[config.mk]
export PLATFORM = asap7
export DESIGN_NAME = matrix_port_arbiter
export DESIGN_NICKNAME = d
export VERILOG_FILES = /design/src/rtl/matrix_port_arbiter_pkg.sv /design/src/rtl/matrix_port_arbiter.sv
export SDC_FILE = /design/constraint.sdc
export NUM_CORES = 1
export LEC_CHECK = 0
export BUFFER_PORTS_ARGS = -buffer_cell BUFx2_ASAP7_75t_R
export CELL_PAD_IN_SITES_DETAIL_PLACEMENT = 2
export CELL_PAD_IN_SITES_GLOBAL_PLACEMENT = 2
export CORE_AREA = 1 1 12.1 12.3
export CORNER = TC
export DETAILED_ROUTE_END_ITERATION = 12
export DIE_AREA = 0 0 13.1 13.3
export HOLD_SLACK_MARGIN = 6.0
export PLACE_DENSITY_LB_ADDON = 0.05
export SLEW_MARGIN = 20
export SYNTH_ARGS = -nofsm -noshare
export SYNTH_HDL_FRONTEND = slang
export SYNTH_SLANG_ARGS = --single-unit
[constraint.sdc]
# times in ps, capacitances in fF
create_clock -name clk -period 310 [get_ports clk]
set_input_delay 31 -clock clk [delete_from_list [all_inputs] [get_ports clk]]
set_output_delay 31 -clock clk [all_outputs]
set_load 0.5 [all_outputs]
[src/rtl/matrix_port_arbiter_pkg.sv]
// Shared types for the matrix port arbiter: FSM states, owner id and
// outstanding-read counter width.
package matrix_port_arbiter_pkg;

  localparam int unsigned CNT_WIDTH = 4;

  typedef enum logic [1:0] {
    IDLE  = 2'd0,
    OWN0  = 2'd1,
    OWN1  = 2'd2,
    DRAIN = 2'd3
  } state_t;

  typedef logic [1:0]           owner_t;
  typedef logic [CNT_WIDTH-1:0] count_t;

endpackage

[src/rtl/matrix_port_arbiter.sv]
// Two-requester arbiter for the shared matrix row-read / element-write port.
// Define MATRIX_ARB_ROUND_ROBIN_EN for round-robin on contention (default: requester 0 priority).
module matrix_port_arbiter
  import matrix_port_arbiter_pkg::*;
#(
  parameter  int NUM_ROWS       = 169,
  parameter  int WIDTH          = 32,
  localparam int ROW_ADDR_WIDTH = $clog2(NUM_ROWS)
) (
  input  logic                      clk,
  input  logic                      rst,
  input  logic                      req0,
  input  logic                      req1,
  output logic                      gnt0,
  output logic                      gnt1,
  input  logic [ROW_ADDR_WIDTH-1:0] rd0_row_addr,
  input  logic                      rd0_row_addr_ready,
  output logic                      rd0_row_valid,
  input  logic [ROW_ADDR_WIDTH-1:0] rd1_row_addr,
  input  logic                      rd1_row_addr_ready,
  output logic                      rd1_row_valid,
  input  logic [ROW_ADDR_WIDTH-1:0] wr0_row_addr,
  input  logic [ROW_ADDR_WIDTH-1:0] wr0_col_addr,
  input  logic [WIDTH-1:0]          wr0_data,
  input  logic                      wr0_ready,
  input  logic [ROW_ADDR_WIDTH-1:0] wr1_row_addr,
  input  logic [ROW_ADDR_WIDTH-1:0] wr1_col_addr,
  input  logic [WIDTH-1:0]          wr1_data,
  input  logic                      wr1_ready,
  output logic [ROW_ADDR_WIDTH-1:0] m_row_addr,
  output logic                      m_row_addr_ready,
  output logic [ROW_ADDR_WIDTH-1:0] m_write_row_addr,
  output logic [ROW_ADDR_WIDTH-1:0] m_write_col_addr,
  output logic [WIDTH-1:0]          m_write_data,
  output logic                      m_write_ready,
  input  logic                      m_row_valid,
  output logic                      busy,
  output logic                      err
);

  state_t state, state_next;
  owner_t owner, owner_next;
  count_t count, count_next;
  logic   err_next;
  logic   own_active;
  logic   sel1;
  logic   win1;
  logic   valid_ok;
  logic   stray;
  logic   sat_err;

  assign own_active = (state == OWN0) || (state == OWN1);
  assign sel1       = (owner == 2'd1);
  assign gnt0       = (state == OWN0);
  assign gnt1       = (state == OWN1);
  assign busy       = (state != IDLE);

`ifdef MATRIX_ARB_ROUND_ROBIN_EN
  logic last1;

  // last1 resets to 1 so requester 0 wins the first contention.
  always_ff @(posedge clk or posedge rst) begin
    if (rst) begin
      last1 <= 1'b1;
    end else if (state == IDLE && (req0 || req1)) begin
      last1 <= win1;
    end
  end

  assign win1 = req1 && (!req0 || !last1);
`else
  assign win1 = req1 && !req0;
`endif

  always_comb begin
    m_row_addr       = sel1 ? rd1_row_addr : rd0_row_addr;
    m_write_row_addr = sel1 ? wr1_row_addr : wr0_row_addr;
    m_write_col_addr = sel1 ? wr1_col_addr : wr0_col_addr;
    m_write_data     = sel1 ? wr1_data     : wr0_data;
    m_row_addr_ready = own_active && (sel1 ? rd1_row_addr_ready : rd0_row_addr_ready);
    m_write_ready    = own_active && (sel1 ? wr1_ready : wr0_ready);
  end

  // Returns with nothing outstanding are dropped rather than routed.
  assign valid_ok      = m_row_valid && (count != '0);
  assign rd0_row_valid = valid_ok && !sel1;
  assign rd1_row_valid = valid_ok && sel1;

  assign stray = ((rd0_row_addr_ready || wr0_ready) && !gnt0) ||
                 ((rd1_row_addr_ready || wr1_ready) && !gnt1);

  always_comb begin
    count_next = count;
    sat_err    = 1'b0;
    if (m_row_addr_ready && !valid_ok) begin
      if (count == '1) begin
        sat_err = 1'b1;
      end else begin
        count_next = count + count_t'(1);
      end
    end else if (!m_row_addr_ready && valid_ok) begin
      count_next = count - count_t'(1);
    end
    err_next = err || stray || sat_err || (m_row_valid && (count == '0));
  end

  always_comb begin
    state_next = state;
    owner_next = owner;
    case (state)
      IDLE: begin
        if (req0 || req1) begin
          state_next = win1 ? OWN1 : OWN0;
          owner_next = win1 ? 2'd1 : 2'd0;
        end
      end
      OWN0:    if (!req0) state_next = DRAIN;
      OWN1:    if (!req1) state_next = DRAIN;
      DRAIN:   if (count_next == '0) state_next = IDLE;
      default: state_next = IDLE;
    endcase
  end

  always_ff @(posedge clk or posedge rst) begin
    if (rst) begin
      state <= IDLE;
      owner <= '0;
      count <= '0;
      err   <= 1'b0;
    end else begin
      state <= state_next;
      owner <= owner_next;
      count <= count_next;
      err   <= err_next;
    end
  end

endmodule
[asap7_excerpts/config.mk]
# From asap7/config.mk (excerpt)
# A value set with ?= is a default, which the design's own settings replace.
export DONT_USE_CELLS          = *x1p*_ASAP7* *xp*_ASAP7*
export DONT_USE_CELLS          += SDF* ICG*
export PLACE_DENSITY ?= 0.60
export MIN_ROUTING_LAYER       ?= M2
export MIN_CLK_ROUTING_LAYER   ?= M4
export MAX_ROUTING_LAYER       ?= M7
[asap7_excerpts/tech.lef]
# From asap7/lef/asap7_tech_1x_201209.lef (excerpt)
LAYER M1
  TYPE ROUTING ;
  DIRECTION VERTICAL ;
  PITCH 0.036 ;
  WIDTH 0.018 ;
END M1
LAYER M2
  TYPE ROUTING ;
  DIRECTION HORIZONTAL ;
  WIDTH 0.018 ;
  PITCH 0.045 0.036 ;
END M2
LAYER M3
  TYPE ROUTING ;
  DIRECTION VERTICAL ;
  PITCH 0.036 ;
  WIDTH 0.018 ;
END M3
LAYER M4
  TYPE ROUTING ;
  DIRECTION HORIZONTAL ;
  PITCH 0.048 ;
  WIDTH 0.024 ;
END M4
LAYER M5
  TYPE ROUTING ;
  DIRECTION VERTICAL ;
  PITCH 0.048 ;
  WIDTH 0.024 ;
END M5
LAYER M6
  TYPE ROUTING ;
  DIRECTION HORIZONTAL ;
  PITCH 0.064 ;
  WIDTH 0.032 ;
END M6
LAYER M7
  TYPE ROUTING ;
  DIRECTION VERTICAL ;
  PITCH 0.064 ;
  WIDTH 0.032 ;
  TYPE ROUTING ;
  DIRECTION VERTICAL ;
END M7
# From asap7/lef/asap7sc7p5t_28_R_1x_220121a.lef (excerpt)
SITE asap7sc7p5t
  CLASS CORE ;
  SIZE 0.054 BY 0.270 ;
END asap7sc7p5t
[asap7_excerpts/setRC.tcl]
# From asap7/setRC.tcl (excerpt)
# kohm/um and fF/um, for estimates until the routed wires are extracted.
set_layer_rc -layer M2 -resistance 4.62311E-02 -capacitance 1.84542E-01
set_layer_rc -layer M3 -resistance 3.63251E-02 -capacitance 1.53955E-01
set_layer_rc -layer M4 -resistance 2.03083E-02 -capacitance 1.89434E-01
set_layer_rc -layer M5 -resistance 1.93005E-02 -capacitance 1.71593E-01
set_layer_rc -layer M6 -resistance 1.18619E-02 -capacitance 1.76146E-01
set_layer_rc -layer M7 -resistance 1.25311E-02 -capacitance 1.47030E-01
set_wire_rc -signal -resistance 3.23151E-02 -capacitance 1.73323E-01
set_wire_rc -clock -resistance 5.13971E-02 -capacitance 1.44549E-01
[asap7_excerpts/cells.lib]
/* Parts of the Liberty data used for synthesis and timing (excerpt, values as in the source).
   Cells: for some kinds of gate, the type with the most total area after synthesis of run 1. Some
   cells of the worst setup path after synthesis of run 1 are included. Delay tables are given for
   some arcs of that path. All files have the units and conditions of the first. Everything else is
   left out. */
/* asap7/lib/NLDM/asap7sc7p5t_AO_RVT_TT_nldm_211120.lib.gz */
library (asap7sc7p5t_AO_RVT_TT_nldm_211120) {
  delay_model : table_lookup;
  capacitive_load_unit (1,ff);
  leakage_power_unit : "1pW";
  time_unit : "1ps";
  voltage_unit : "1V";
  nom_temperature : 25;
  nom_voltage : 0.7;
  operating_conditions (PVT_0P7V_25C) {
    process : 1;
    temperature : 25;
    voltage : 0.7;
  }
  cell (AO21x1_ASAP7_75t_R) {
    area : 0.08748;
    leakage_power () {
      value : 121.333;
    }
    pin (Y) {
      direction : output;
      function : "(A1 * A2) + (B)";
    }
    pin (A1) {
      direction : input;
      capacitance : 0.556025;
    }
    pin (A2) {
      direction : input;
      capacitance : 0.57002;
    }
    pin (B) {
      direction : input;
      capacitance : 0.570737;
    }
  }
}
/* asap7/lib/NLDM/asap7sc7p5t_OA_RVT_TT_nldm_211120.lib.gz */
library (asap7sc7p5t_OA_RVT_TT_nldm_211120) {
  lu_table_template (delay_template_7x7_x1) {
    variable_1 : input_net_transition;
    variable_2 : total_output_net_capacitance;
  }
  cell (OA21x2_ASAP7_75t_R) {
    area : 0.10206;
    pin (Y) {
      direction : output;
      function : "(A1 * B) + (A2 * B)";
      timing () {
        related_pin : "A2";
        timing_sense : positive_unate;
        timing_type : combinational;
        cell_fall (delay_template_7x7_x1) {
          index_1 ("5, 10, 20, 40, 80, 160, 320");
          index_2 ("1.44, 2.88, 5.76, 11.52, 23.04, 46.08, 92.16");
          values ( \
            "23.7496, 27.2029, 32.9431, 43.0255, 62.0723, 99.6304, 174.522", \
            "25.1128, 28.5773, 34.3032, 44.415, 63.4473, 101.005, 175.893", \
            "28.2634, 31.7266, 37.4671, 47.5623, 66.6215, 104.268, 179.098", \
            "34.282, 37.7652, 43.53, 53.5663, 72.6427, 110.264, 185.039", \
            "42.9291, 46.6267, 52.5942, 62.9456, 82.053, 119.585, 194.456", \
            "55.0393, 59.0121, 65.3016, 75.7632, 95.0174, 132.842, 207.39", \
            "71.4792, 75.9554, 82.7653, 93.5677, 112.82, 150.28, 225.441" \
          );
        }
      }
    }
    pin (A1) {
      direction : input;
      capacitance : 0.554684;
    }
    pin (A2) {
      direction : input;
      capacitance : 0.584891;
    }
    pin (B) {
      direction : input;
      capacitance : 0.572654;
    }
  }
}
/* asap7/lib/NLDM/asap7sc7p5t_SEQ_RVT_TT_nldm_220123.lib */
library (asap7sc7p5t_SEQ_RVT_TT_nldm_220123) {
  cell (DFFASRHQNx1_ASAP7_75t_R) {
    area : 0.37908;
    leakage_power () {
      value : 288.555;
    }
    pin (QN) {
      direction : output;
      function : "IQN";
    }
    pin (CLK) {
      direction : input;
      capacitance : 0.462899;
    }
    pin (D) {
      direction : input;
      capacitance : 0.561679;
    }
    pin (RESETN) {
      direction : input;
      capacitance : 0.73979;
    }
    pin (SETN) {
      direction : input;
      capacitance : 1.07945;
    }
    ff (IQN,IQNN) {
      clear : "!SETN";
      clocked_on : "CLK";
      next_state : "!D";
      preset : "!RESETN";
    }
  }
}
/* asap7/lib/NLDM/asap7sc7p5t_SIMPLE_RVT_TT_nldm_211120.lib.gz */
library (asap7sc7p5t_SIMPLE_RVT_TT_nldm_211120) {
  lu_table_template (delay_template_7x7_x1) {
    variable_1 : input_net_transition;
    variable_2 : total_output_net_capacitance;
  }
  cell (AND2x2_ASAP7_75t_R) {
    area : 0.08748;
    leakage_power () {
      value : 149.786;
    }
    pin (Y) {
      direction : output;
      function : "(A * B)";
    }
    pin (A) {
      direction : input;
      capacitance : 0.483326;
    }
    pin (B) {
      direction : input;
      capacitance : 0.526322;
    }
  }
  cell (NAND3x1_ASAP7_75t_R) {
    area : 0.16038;
    pin (Y) {
      direction : output;
      function : "(!A) + (!B) + (!C)";
      timing () {
        related_pin : "C";
        timing_sense : negative_unate;
        timing_type : combinational;
        cell_rise (delay_template_7x7_x1) {
          index_1 ("5, 10, 20, 40, 80, 160, 320");
          index_2 ("0.72, 1.44, 2.88, 5.76, 11.52, 23.04, 46.08");
          values ( \
            "14.3308, 17.3499, 23.2327, 34.827, 57.7719, 103.452, 194.66", \
            "15.9856, 19.0814, 24.9986, 36.5961, 59.5413, 105.156, 196.358", \
            "19.6811, 22.6392, 28.6298, 40.2917, 63.1723, 108.762, 199.952", \
            "26.6235, 30.1082, 36.1532, 47.869, 70.7125, 116.105, 207.285", \
            "36.7988, 41.532, 49.5741, 63.0494, 86.2338, 131.619, 222.094", \
            "51.4997, 57.6009, 69.02, 86.9376, 115.85, 161.586, 252.405", \
            "73.8388, 82.1923, 96.8506, 121.216, 160.537, 220.187, 313.753" \
          );
        }
      }
    }
    pin (A) {
      direction : input;
      capacitance : 1.29358;
    }
    pin (B) {
      direction : input;
      capacitance : 1.26033;
    }
    pin (C) {
      direction : input;
      capacitance : 1.208;
    }
  }
}
# Yosys cells after proc, flatten, opt, wreduce, memory -nomap -nowiden
# Index checks and enable logic that the tools add are counted.
[op_classes] eq_ne=9 muxes=18 n_reduce_logical=32 n_addsub=2
[ops] operator="$mux W32" n=1
[ops] operator="$mux W8" n=3
[ops] operator="$mux W4" n=3
[ops] operator="$logic_and A1 B1 Y1" n=11
[ops] operator="$mux W2" n=5
[ops] operator="$logic_not A4 Y1" n=2
[ops] operator="$logic_or A1 B1 Y1" n=8
[ops] operator="$ne A2 B2 Y1 const B" n=4
[ops] operator="$pmux W2 S4" n=1
[ops] operator="$logic_not A1 Y1" n=6
[ops] operator="$mux W1" n=5
[ops] operator="$add A4 B1 Y4 const B" n=1
[ops] operator="$eq A2 B1 Y1 const B" n=2
[ops] operator="$eq A2 B2 Y1 const B" n=2
[ops] operator="$eq A4 B4 Y1 const B" n=1
[ops] operator="$reduce_and A4 Y1" n=1
[ops] operator="$reduce_bool A4 Y1" n=1
[ops] operator="$sub A4 B1 Y4 const B" n=1
[ops] operator="$logic_not A2 Y1" n=1
[ops] operator="$reduce_and A2 Y1" n=1
[ops] operator="$reduce_bool A2 Y1" n=1
[word_totals] output_inout_bits=64 wordCells=65 reg_bits=9

# Logic depth before layout (Yosys ltp)
# Gate-level depths: netlist of run 1.
[logic_depth] word_depth=10 mapped_depth=6 depth_no_buf=5

# Worst setup path before layout of run 1
# Ideal clock, no wire load.
[synth_path] path_kind="reg-to-reg" startpoint="reg owner[0]" endpoint="reg count[1]" synth_period_minus_slack_ps=240.5 stages_incl_launch_ff=6 path_buffers=0 required_ps=288.3 path_slack_ps=69.5 setup_ps=21.7 arrival_time_ps=218.8 cell_sequence="DFFASRHQNx1 > INVx1 > AOI21x1 > OA21x2 > NAND3x1 > AND4x2"
[synth_via] elab_chain_cells=7
[synth_lines] item="start, declared" line_no="matrix_port_arbiter.sv:42" rtl="owner_t owner, owner_next;"
[synth_lines] item="start signal, assigned" line_no="matrix_port_arbiter.sv:132" rtl="owner <= owner_next;"
[synth_lines] item="$eq A2 B1 Y1 *" line_no="matrix_port_arbiter.sv:53" rtl="assign sel1 = (owner == 2'd1);"
[synth_lines] item="$mux W1 *" line_no="matrix_port_arbiter.sv:80" rtl="m_row_addr_ready = own_active && (sel1 ? rd1_row_addr_ready : rd0_row_addr_ready);"
[synth_lines] item="$logic_and A1 B1 Y1 *" line_no="matrix_port_arbiter.sv:80"
[synth_lines] item="$logic_not A1 Y1" line_no="matrix_port_arbiter.sv:101" rtl="end else if (!m_row_addr_ready && valid_ok) begin"
[synth_lines] item="$logic_and A1 B1 Y1" line_no="matrix_port_arbiter.sv:101"
[synth_lines] item="$mux W4" line_no="matrix_port_arbiter.sv:101"
[synth_lines] item="$mux W4 *" line_no="matrix_port_arbiter.sv:95" rtl="if (m_row_addr_ready && !valid_ok) begin"
[synth_lines] item="net count_next[1]" line_no="matrix_port_arbiter.sv:43" rtl="count_t count, count_next;"
[synth_lines] item="end signal, assigned" line_no="matrix_port_arbiter.sv:133" rtl="count <= count_next;"
[synth_lines] item="end, declared" line_no="matrix_port_arbiter.sv:43"
# The timed path passes the listed nets; every way through them passes the cells marked *.
# A chain may end at the register's enable or synchronous reset.

# Worst setup path after layout of run 1
[layout_path] startpoint="reg owner[0]" endpoint="out m_write_ready"
[layout_via] elab_chain_cells=3
[layout_lines] item="$eq A2 B1 Y1" line_no="matrix_port_arbiter.sv:53"
[layout_lines] item="$mux W1" line_no="matrix_port_arbiter.sv:81" rtl="m_write_ready = own_active && (sel1 ? wr1_ready : wr0_ready);"
[layout_lines] item="$logic_and A1 B1 Y1" line_no="matrix_port_arbiter.sv:81"
[layout_lines] item="end, declared" line_no="matrix_port_arbiter.sv:35" rtl="output logic m_write_ready,"
# No other way between the ends.

# The excerpt's cells in the synthesized netlist of run 1
[synth_cells_by_type] cell_type="AND2x2" n=66 total_area_um2=5.774
[synth_cells_by_type] cell_type="AO21x1" n=64 total_area_um2=5.599
[synth_cells_by_type] cell_type="DFFASRHQNx1" n=8 total_area_um2=3.033
[synth_cells_by_type] cell_type="OA21x2" n=6 total_area_um2=0.612
[synth_cells_by_type] cell_type="NAND3x1" n=1 total_area_um2=0.160
[synth_cells_by_type] cell_type="other types (22)" n=60 total_area_um2=5.293
[synth_cells_by_type] cell_type="total" n=205 total_area_um2=20.470

# Cell delays on the worst setup path before layout of run 1
# Ideal clock, no wire load.
[synth_launch] path_kind="reg-to-reg" launch_clock_arrival_ps=0.0
[synth_arcs] cell_type="DFFASRHQNx1" arc="CLK -> QN" edge_in_out="rise -> fall" input_transition_ps=0.0 fanout=7 load_cap_fF=3.76 cell_delay_ps=69.6 out_arrival_ps=69.6
[synth_arcs] cell_type="INVx1" arc="A -> Y" edge_in_out="fall -> rise" input_transition_ps=43.8 fanout=6 load_cap_fF=3.79 cell_delay_ps=33.1 out_arrival_ps=102.6
[synth_arcs] cell_type="AOI21x1" arc="A1 -> Y" edge_in_out="rise -> fall" input_transition_ps=42.0 fanout=3 load_cap_fF=2.42 cell_delay_ps=23.6 out_arrival_ps=126.2
[synth_arcs] cell_type="OA21x2" arc="A2 -> Y" edge_in_out="fall -> fall" input_transition_ps=27.3 fanout=6 load_cap_fF=4.62 cell_delay_ps=37.4 out_arrival_ps=163.6
[synth_arcs] cell_type="NAND3x1" arc="C -> Y" edge_in_out="fall -> rise" input_transition_ps=22.0 fanout=1 load_cap_fF=0.57 cell_delay_ps=19.7 out_arrival_ps=183.4
[synth_arcs] cell_type="AND4x2" arc="D -> Y" edge_in_out="rise -> rise" input_transition_ps=19.9 fanout=1 load_cap_fF=0.56 cell_delay_ps=35.5 out_arrival_ps=218.8
[synth_capture] arrival_time_ps=218.8 required_ps=288.3 path_slack_ps=69.5

==> results of run 1 <==
[power by group through the flow]
stage	Clock (mW)	Combinational [mW]	Sequential, mW
after floorplan	0	0.286	0.0637
after global placement	0	0.435	0.0659
after detailed placement	0	0.435	0.0659
after CTS	0.0285	0.436	0.0650
after global routing	0.0293	0.456	0.0664
final	0.0278	0.427	0.0652
[flip-flops by register name, indices dropped and copies added, names as in the netlist]
register / cells
count: 4
state: 2
err: 1
owner: 1
[cell type report]
class,count,area [µm²]
Fill cell,809,86.2
Multi-Input combinational cell,168,15.6
Sequential cell,8,3.03
Clock buffer,3,0.306
Timing Repair Buffer,191,14.1
Inverter,13,0.598
Tie cell,8,0.350
Tap cell,82,2.39
[path summary, 6_finish.rpt]
kind,start,endpoint,slack [ps],depth (start not counted)
max,owner[0],m_write_ready,13,5
min,req0,state[0],14,2
max reg2reg,count[3],count[1],58,5
min reg2reg,count[3],count[3],74,1
max in group asynchronous,rst,owner[0],276,3
min in group asynchronous,rst,count[0],16,3
[placed cells by master, fill, tap and decap left out, drive strengths merged, types with 6 or more instances in the layout]
master,netlist,final
NAND2,6,6
AO21,64,64
OA21,6,6
AND2,66,66
DFFASRHQN,8,8
BUF,15,194
TIEHI,1,8
INV,13,13
[stage by stage]
step | cells | worst slack, ps | hold WS, ps
after detailed placement | 469 | 49.5 | 50.4
after global routing | 473 | 1.79 | 14.6
after global placement | 469 | 50.2 | 49.9
final | 473 | 13.4 | 14.0
after floorplan | 212 | 69.5 | 26.6
after CTS | 473 | 0.729 | 13.8
[timing repair]
item / CTS / global route
hold endpoints to repair: 8 / 0
resized for setup: 1 / 1
setup endpoints to repair: 1 / 30
hold buffers: 1 / 0
[routing by layer]
layer | up-vias | track usage [%] | wire length (µm)
M1 | 1054 | - | -
M6 | 0 | 0 | 0
M3 | 213 | 10.8 | 368
M4 | 140 | 2.38 | 128
M5 | 0 | 5.86 | 156
M2 | 1268 | 13.3 | 330
M7 | - | 0 | 0
[cells by family (layout without fill, tap and decap cells)]
logic type | count (synthesis) | after routing
compound gates | 77 | 77
xor+xnor | 1 | 1
buf+inv | 28 | 207
flops | 8 | 8
other cells | 1 | 8
simple gates | 90 | 90
==> key figures, run 1 <==
Global routing
  – First-pass GRT wire length: 1430 µm
  – Overflow after GRT: 0
  – GRT Overall Usage: under 10%
  – Largest net degree at the start of global routing: 58
  – Vias in the first global route: 2779

Clock network
  – Clock Pin Slew Worst Setup and Hold Paths: approximately 12 ps
  – # H-tree levels: 1
  – Clock Latency Late Sink: approximately 46 ps
  – Clock buffer depth: 2
  – TritonCTS clock tree: done
  – Sink Count: 8
  – Setup bufs post-CTS: 0
  – TritonCTS Buffers: 3
  – Root Driver: BUFx4

Worst setup path
  – CP Max Fanout: 50
  – Crit path arrival time: 266 ps
  – CP Launch Type: register
  – Delay-heaviest family, CP: flip-flops
  – Crit path cell chain: BUFx4f > AND2x2 > AO21x1 > AND2x2 > BUFx2
  – Crit path top cell by count: AND2x2
  – Crit end category: output pin
  – Critical path class: reg -> out
  – Critical Path RT: approximately 280 ps
  – Critical Path Max Stage Delay: between 70 and 80 ps
  – CP bufs+invs: 2
  – Slowest cell on crit path: DFFASRHQNx1

Route
  – Detail-routed via count per cell: about 5.7
  – Total Wirelength: 984 µm
  – Initial DRC Count: 27
  – Routed Antenna Nets: 0
  – Detailed-router iteration count before antenna repair: 3
  – Vias after detailed routing: approximately 2700
  – DR DRC count: 0
  – Wire per inst: 2.08 µm

Yosys
  – Avg Cell Area, Syn: approximately 0.1 µm²
  – Simple logic cell fraction of the synthesized area: about two fifths
  – XOR/XNOR Fraction of Synth Area: 0.855%
  – Seq cells post-synth: 8
  – Synth Flop Type: DFFASRHQNx1
  – Top-count cell post-synth: AND2x2
  – Mapped Area: around 20 µm²
  – Yosys top cell by area: AND2x2
  – Share of flip-flops with an asynchronous set or reset: between 90% and 100%
  – Synth warn: 1
  – Netlist cell types: 27
  – Mapped Cells: between 200 and 250
  – Largest family of logic cells by synthesized area: simple AND/OR/NAND/NOR gates
  – Synthesized-area fraction occupied by adder cells: 0%
  – Yosys top cell area share: between 20% and 30%
  – Most instantiated cells after synthesis: AND2x2 (66), AO21x1 (64), BUFx2 (13), INVx1 (12), DFFASRHQNx1 (8)
  – Compound-Gate Fraction of Synth Area: 35.5%
  – Register area share after synthesis: approximately 15%
  – Synth area leaders: AND2x2 (28%), AO21x1 (27%), DFFASRHQNx1 (15%), BUFx2 (4.6%), OA21x2 (3.0%)

STA
  – F_max: 3.37 GHz
  – TNS Setup: 0 ps
  – Final worst-path cycle share: a little over nine tenths
  – Endpoints failing setup: 0
  – Hold Vio Cnt, Final: 0
  – Final Critical Period: around 300 ps
  – Least-Margin Pin Slew: 82.1 ps
  – Max-slew headroom: 74.3%
  – Pins over their slew limit: 0
  – RSZ-0062 raised after global routing: no
  – Skew final: approximately 1.7 ps

Place
  – RePlAce Congestion: 0.517
  – Placed cell area: 35.9 µm²
  – I/O Buffers: 184
  – DPL Wire Length: 857 µm

Layout
  – Final core utilization: roughly 30%
  – Share of cells above drive strength 1: about 70%
  – # diodes: 0
  – Layout area overhead: 77.6%
  – Nets@finish: roughly 500
  – Final Cell Area: 36.3 µm²

Power
  – Sw Ratio: approximately two fifths
  – PwrDens: 14300 nW/µm²
  – Maximum vdd ir drop: roughly 3000 µV
  – Total chip power: 0.520 mW
  – Share of power burned in registers: roughly an eighth
  – Cell Int Power: 0.311 mW
  – Leakage: ~32 nW
  – Psw: between 0.2 and 0.25 mW
  – Clk pwr share: around 5.4%
  – Combinational share of power: around 80%

Die
  – Die Y: roughly 13 µm
  – Die area: between 150 and 200 µm²
  – Initial Util: between 10% and 20%
  – DIE WIDTH: roughly 13 µm
  – Io pins: ~190
  – Row count: roughly 40
  – Core area: between 100 and 150 µm²

Status
  – Status: finished, final reports clean

Min path
  – Hold Path Class: in -> reg

Flow run
  – Max-cap violations: 0
(Power assumes the default switching activity.)
==> inputs of run 2 (changes only) <==
--- a/config.mk
+++ b/config.mk
@@ -11,4 +11,5 @@
 export CORE_AREA = 1 1 12.1 12.3
 export CORNER = TC
+export CTS_CLUSTER_DIAMETER = 40
 export DETAILED_ROUTE_END_ITERATION = 12
 export DIE_AREA = 0 0 13.1 13.3
==> constraint.sdc (replaced) <==
# times in ps, capacitances in fF
create_clock -name clk -period 310 [get_ports clk]
set_input_delay 31 -clock clk [delete_from_list [all_inputs] [get_ports clk]]
set_output_delay 31 -clock clk [all_outputs]
set_load 10 [all_outputs]
==> key figures, run 2 (synthesis gave the netlist of run 1 again) <==
Status
  – Status: finished, final reports clean (unchanged)

Global routing
  – GRT Overall Usage: 6.64% (was 6.45%)
  – First-pass GRT wire length: 1470 µm (was 1430 µm)
  – Overflow after GRT: 0 (unchanged)
  – Vias in the first global route: 2787 (was 2779)
  – Largest net degree at the start of global routing: 46 (was 58)

Layout
  – # diodes: 0 (unchanged)
  – Area occupied by multi-input gates: 15.6 µm² (unchanged)
  – Max reg flops: 4 (unchanged)
  – Largest registers: count (4), state (2) (unchanged)
  – Top reg by flops: count (unchanged)
  – Layout area overhead: 78.8% (was 77.6%)
  – Share of cells above drive strength 1: 70.0% (was 69.8%)
  – Nets@finish: 516 (was 514)
  – Fill count: 828 (was 809)
  – Register Area: 3.03 µm² (unchanged)
  – Most frequent cells in the layout: BUFx2 (184), AND2x2 (66), AO21x1 (64) (was BUFx2 (185), AND2x2 (66), AO21x1 (64))
  – Fin cells: 475 (was 473)
  – Commonest non-fill, non-tap cell in the layout: BUFx2 (unchanged)

STA
  – Skew final: 1.60 ps (was 1.71 ps)
  – TNS Setup: 0 ps (unchanged)
  – Least-Margin Pin Slew: 74.2 ps (was 82.1 ps)
  – Pins over their slew limit: 0 (unchanged)
  – Final Critical Period: 305 ps (was 297 ps)
  – Hold Vio Cnt, Final: 0 (unchanged)
  – Final worst-path cycle share: 98.5% (was 95.7%)
  – RSZ-0062 raised after global routing: no (unchanged)
  – Max-slew headroom: 76.8% (was 74.3%)
  – Post-route setup slack: 4.66 ps (was 13.4 ps)
  – Endpoints failing setup: 0 (unchanged)
  – F_max: 3.28 GHz (was 3.37 GHz)
  – Hold_ws: 13.4 ps (was 14.0 ps)

Min path
  – Hold Path Class: in -> reg (unchanged)

Worst setup path
  – Crit path arrival time: 274 ps (was 266 ps)
  – R2r endpoint: count[1] (unchanged)
  – CP Max Fanout: 45 (was 50)
  – Worst path depth: 5 (unchanged)
  – Slowest cell on crit path: DFFASRHQNx1 (unchanged)
  – CP endpoint: m_write_ready (unchanged)
  – Crit path launch: owner[0] (unchanged)
  – Delay-heaviest family, CP: flip-flops (unchanged)
  – Critical Path RT: 279 ps (about the same)
  – CP Launch Type: register (unchanged)
  – Crit path cell chain: BUFx10 > AND2x2 > AO21x1 > AND2x2 > BUFx3 (was BUFx4f > AND2x2 > AO21x1 > AND2x2 > BUFx2)
  – Register-to-Register Path Depth: 5 (unchanged)
  – Worst r2r src: count[1] (was count[3])
  – Crit end category: output pin (unchanged)
  – Crit path top cell by count: AND2x2 (unchanged)
  – Critical Path Max Stage Delay: 74 ps (was 73 ps)
  – Critical path class: reg -> out (unchanged)
  – Worst reg-to-reg setup slack: 57 ps (was 58 ps)
  – CP bufs+invs: 2 (unchanged)

Die
  – Initial Util: 16.7% (unchanged)
  – Die Y: 13.3 µm (unchanged)
  – Row count: 41 (unchanged)
  – Core area: 123 µm² (unchanged)
  – Io pins: 185 (unchanged)
  – DIE WIDTH: 13.1 µm (unchanged)
  – Die area: 174 µm² (unchanged)

Power
  – Cell Int Power: 0.323 mW (was 0.311 mW)
  – Sw Ratio: 62.4% (was 40.2%)
  – Clk pwr share: 3.3% (was 5.4%)
  – Total chip power: 0.860 mW (was 0.520 mW)
  – Maximum vdd ir drop: 6750 µV (was 3000 µV)
  – Psw: 0.537 mW (was 0.209 mW)
  – Combinational share of power: 89.4% (was 82.1%)
  – PwrDens: 23500 nW/µm² (was 14300 nW/µm²)
  – Share of power burned in registers: 7.3% (was 12.5%)
  – Leakage: 32.3 nW (was 31.8 nW)

Route
  – Initial DRC Count: 40 (was 27)
  – Detail-routed via count per cell: 5.68 (was 5.66)
  – Wire per inst: 2.12 µm (was 2.08 µm)
  – DR DRC count: 0 (unchanged)
  – Total Wirelength: 1010 µm (was 984 µm)
  – Vias after detailed routing: 2697 (was 2675)
  – Detailed-router iteration count before antenna repair: 2 (was 3)
  – Routed Antenna Nets: 0 (unchanged)

Place
  – Placed cell count: 471 (was 469)
  – DP Worst Slack: 54.6 ps (was 49.5 ps)
  – DPL Wire Length: 884 µm (was 857 µm)
  – I/O Buffers: 184 (unchanged)
  – RePlAce Congestion: 0.522 (was 0.517)

Flow run
  – Max-cap violations: 0 (unchanged)

Clock network
  – Root Driver: BUFx4 (unchanged)
  – TritonCTS Buffers: 3 (unchanged)
  – Sink Count: 8 (unchanged)
  – Clock Latency Late Sink: 46 ps (about the same)
  – # H-tree levels: 1 (unchanged)
  – Clock Pin Slew Worst Setup and Hold Paths: 14 ps (was 12 ps)
  – Clock buffer depth: 2 (unchanged)
  – TritonCTS clock tree: done (unchanged)
[run 2: how the worst min path moves through the flow]
stage / start / to / slack (ps) / cells past startpoint
after floorplan: rst / count[0] / 27 / 1
after global placement: rst / state[1] / 50 / 2
after detailed placement: rst / state[1] / 50 / 2
after CTS: req0 / state[0] / 14 / 2
after global routing: req0 / state[0] / 15 / 2
final: req0 / state[0] / 13 / 2
[run 2: power groups by stage]
| stage | registers, mW | logic [mW] | clock network [mW] |
|---|---|---|---|
| after CTS | 0.0636 | 0.775 | 0.0286 |
| after floorplan | 0.0637 | 0.616 | 0 |
| after detailed placement | 0.0642 | 0.774 | 0 |
| after global routing | 0.0646 | 0.798 | 0.0291 |
| final | 0.0632 | 0.769 | 0.0281 |
| after global placement | 0.0637 | 0.775 | 0 |
[run 2: routing by layer]
layer	GRT usage, %	wire length [µm]	vias up
M7	0	0	-
M6	0	0	0
M2	13.9	360	1277
M4	2.27	113	152
M3	11.3	372	211
M1	-	-	1057
M5	5.83	161	0
[run 2: layout make-up]
type	instances	share of cell area (%)
tap	82	6.53
clock buffer	3	0.837
inverter	13	1.63
sequential	8	8.29
tie	8	0.956
timing repair buffer	193	39.2
multi-input combinational	168	42.5
[run 2: per-stage QoR]
step / util, % / cell area (µm²)
global route: 29.9 / 36.6
CTS: 29.8 / 36.5
finish: 29.9 / 36.6
detailed placement: 29.5 / 36.1
floorplan: - / 20.8
global placement: 29.5 / 36.1
[run 2: worst reg2reg max path, stage by stage, from the launching register on]
cell	delay (ps)
DFFASRHQNx1	79
NAND2x1	26
OA21x2	36
OA21x2	37
OR2x2	25
AND4x2	33
[run 2: timing repair]
action,CTS,global route
hold endpoints to repair,8,0
setup buffers,0,0
setup endpoints to repair,0,41
gates resized for setup,0,5
hold buffers,1,0
==> inputs of run 3 (changes only) <==
Settings changed: CORE_AREA 1 1 12.1 12.3 to 1 1 8.9 16.9, DIE_AREA 0 0 13.1 13.3 to 0 0 9.9 17.9, SLEW_MARGIN 20 to 10, TNS_END_PERCENT set to 5.
==> key figures, run 3 (synthesis gave the netlist of run 1 again) <==
Route
  – Detailed-router iteration count before antenna repair: 2 (unchanged)
  – Routed Antenna Nets: 0 (unchanged)
  – Wire per inst: 2.10 µm (was 2.12 µm)
  – Total Wirelength: 1070 µm (was 1010 µm)
  – Vias after detailed routing: 2670 (was 2697)
  – DR DRC count: 0 (unchanged)
  – Initial DRC Count: 4 (was 40)
  – Detail-routed via count per cell: 5.25 (was 5.68)

Power
  – Sw Ratio: 62.5% (was 62.4%)
  – Clk pwr share: 3.3% (about the same)
  – Maximum vdd ir drop: 3380 µV (was 6750 µV)
  – Psw: 0.540 mW (was 0.537 mW)
  – Combinational share of power: 89.4% (about the same)
  – PwrDens: 23000 nW/µm² (was 23500 nW/µm²)
  – Share of power burned in registers: 7.3% (about the same)
  – Leakage: 32.2 nW (was 32.3 nW)
  – Cell Int Power: 0.323 mW (about the same)

Global routing
  – GRT Overall Usage: 7.17% (was 6.64%)
  – Overflow after GRT: 0 (unchanged)
  – First-pass GRT wire length: 1560 µm (was 1470 µm)
  – Vias in the first global route: 2793 (was 2787)
  – Largest net degree at the start of global routing: 58 (was 46)

Worst setup path
  – Critical path class: reg -> out (unchanged)
  – Crit end category: output pin (unchanged)
  – CP Max Fanout: 57 (was 45)
  – CP Launch Type: register (unchanged)
  – Crit path arrival time: 269 ps (was 274 ps)
  – Crit path cell chain: INVx2 > BUFx8 > AO21x1 > BUFx2 (was BUFx10 > AND2x2 > AO21x1 > AND2x2 > BUFx3)
  – Critical Path RT: 279 ps (about the same)
  – Critical Path Max Stage Delay: 69 ps (was 74 ps)
  – Worst path depth: 4 (was 5)
  – Slowest cell on crit path: DFFASRHQNx1 (unchanged)
  – Delay-heaviest family, CP: buffers and inverters (was flip-flops)
  – Register-to-Register Path Depth: 6 (was 5)
  – CP bufs+invs: 3 (was 2)

Place
  – DPL Wire Length: 953 µm (was 884 µm)
  – RePlAce Congestion: 0.522 (about the same)
  – Placed cell count: 504 (was 471)
  – I/O Buffers: 184 (unchanged)

Clock network
  – # H-tree levels: 1 (unchanged)
  – Clock buffer depth: 2 (unchanged)
  – Clock Latency Late Sink: 47 ps (was 46 ps)
  – Clock Pin Slew Worst Setup and Hold Paths: 14 ps (about the same)
  – Root Driver: BUFx4 (unchanged)
  – TritonCTS clock tree: done (unchanged)
  – TritonCTS Buffers: 3 (unchanged)
  – Sink Count: 8 (unchanged)

Die
  – Initial Util: 16.7% (about the same)
  – Io pins: 185 (unchanged)
  – DIE WIDTH: 9.90 µm (was 13.1 µm)
  – Core area: 123 µm² (about the same)
  – Die Y: 17.9 µm (was 13.3 µm)
  – Row count: 58 (was 41)
  – Die area: 177 µm² (was 174 µm²)

Layout
  – Area occupied by multi-input gates: 15.6 µm² (unchanged)
  – Fin cells: 509 (was 475)
  – Max reg flops: 4 (unchanged)
  – Share of cells above drive strength 1: 70.0% (unchanged)
  – # diodes: 0 (unchanged)
  – Nets@finish: 516 (unchanged)
  – Commonest non-fill, non-tap cell in the layout: BUFx2 (unchanged)
  – Layout area overhead: 83.6% (was 78.8%)
  – Fill count: 845 (was 828)
  – Largest registers: count (4), state (2) (unchanged)
  – Most frequent cells in the layout: BUFx2 (185), AND2x2 (66), AO21x1 (64) (was BUFx2 (184), AND2x2 (66), AO21x1 (64))
  – Register Area: 3.03 µm² (unchanged)
  – Top reg by flops: count (unchanged)

STA
  – Final Critical Period: 300 ps (was 305 ps)
  – Pins over their slew limit: 0 (unchanged)
  – Hold Vio Cnt, Final: 0 (unchanged)
  – Skew final: 1.43 ps (was 1.60 ps)
  – Max-slew headroom: 74.0% (was 76.8%)
  – TNS Setup: 0 ps (unchanged)
  – Endpoints failing setup: 0 (unchanged)
  – Final worst-path cycle share: 96.7% (was 98.5%)
  – F_max: 3.34 GHz (was 3.28 GHz)
  – Least-Margin Pin Slew: 83.3 ps (was 74.2 ps)
  – RSZ-0062 raised after global routing: no (unchanged)

Min path
  – Hold Path Depth: 2 (unchanged)
  – Hold Path Class: in -> reg (unchanged)

Status
  – Status: finished, final reports clean (unchanged)

Flow run
  – Max-cap violations: 0 (unchanged)
run 3: power groups by stage:
stage               clock, mW  combinational, mW  sequential (mW)
detailed placement          0              0.777           0.0640
floorplan                   0              0.616           0.0637
CTS                    0.0299              0.778           0.0632
global placement            0              0.772           0.0636
global route           0.0305              0.800           0.0638
finish                 0.0288              0.771           0.0627
run 3: layout make-up:
cell class                      instances  share of cell area [%]
Multi-Input combinational cell        168                    41.4
Tie cell                                8                   0.931
Timing Repair Buffer                  193                    38.1
Inverter                               13                    1.59
Tap cell                              116                    9.00
Clock buffer                            3                   0.815
Sequential cell                         8                    8.07
run 3: stage by stage:
stage | hold WS [ps] | total power [mW] | setup WS [ps] | utilization [%] | instance area (µm²)
after floorplan | 26.6 | 0.680 | 46.9 | - | 20.8
after global placement | 50.8 | 0.835 | 60.6 | 30.2 | 37.1
after detailed placement | 51.2 | 0.841 | 57.2 | 30.2 | 37.1
after CTS | 11.5 | 0.871 | 8.18 | 30.5 | 37.5
after global routing | 11.2 | 0.894 | 0.186 | 30.6 | 37.6
final | 11.8 | 0.863 | 10.2 | 30.6 | 37.6
run 3: what timing repair did:
action / 4_1_cts / 5_1_grt
setup endpoints to repair: 0 / 11
gates resized for setup: 0 / 1
endpoints found under the hold margin: 8 / 0
setup buffers: 0 / 1
hold buffers: 1 / 0
run 3: worst paths after layout:
path	start	endpoint	slack, ps
max	owner[0]	m_write_data[22]	10
min	req0	state[0]	12
max reg2reg	owner[0]	count[1]	55
min reg2reg	count[3]	count[3]	79
max in group asynchronous	rst	owner[0]	277
min in group asynchronous	rst	state[0]	16
run 3: per-layer routing:
metal	track usage, %	wire length, µm	up-vias
M7	0	0	-
M6	0	0	8
M5	5.33	153	8
M4	4.25	133	101
M3	13.5	439	206
M2	12.5	340	1290
M1	-	-	1057
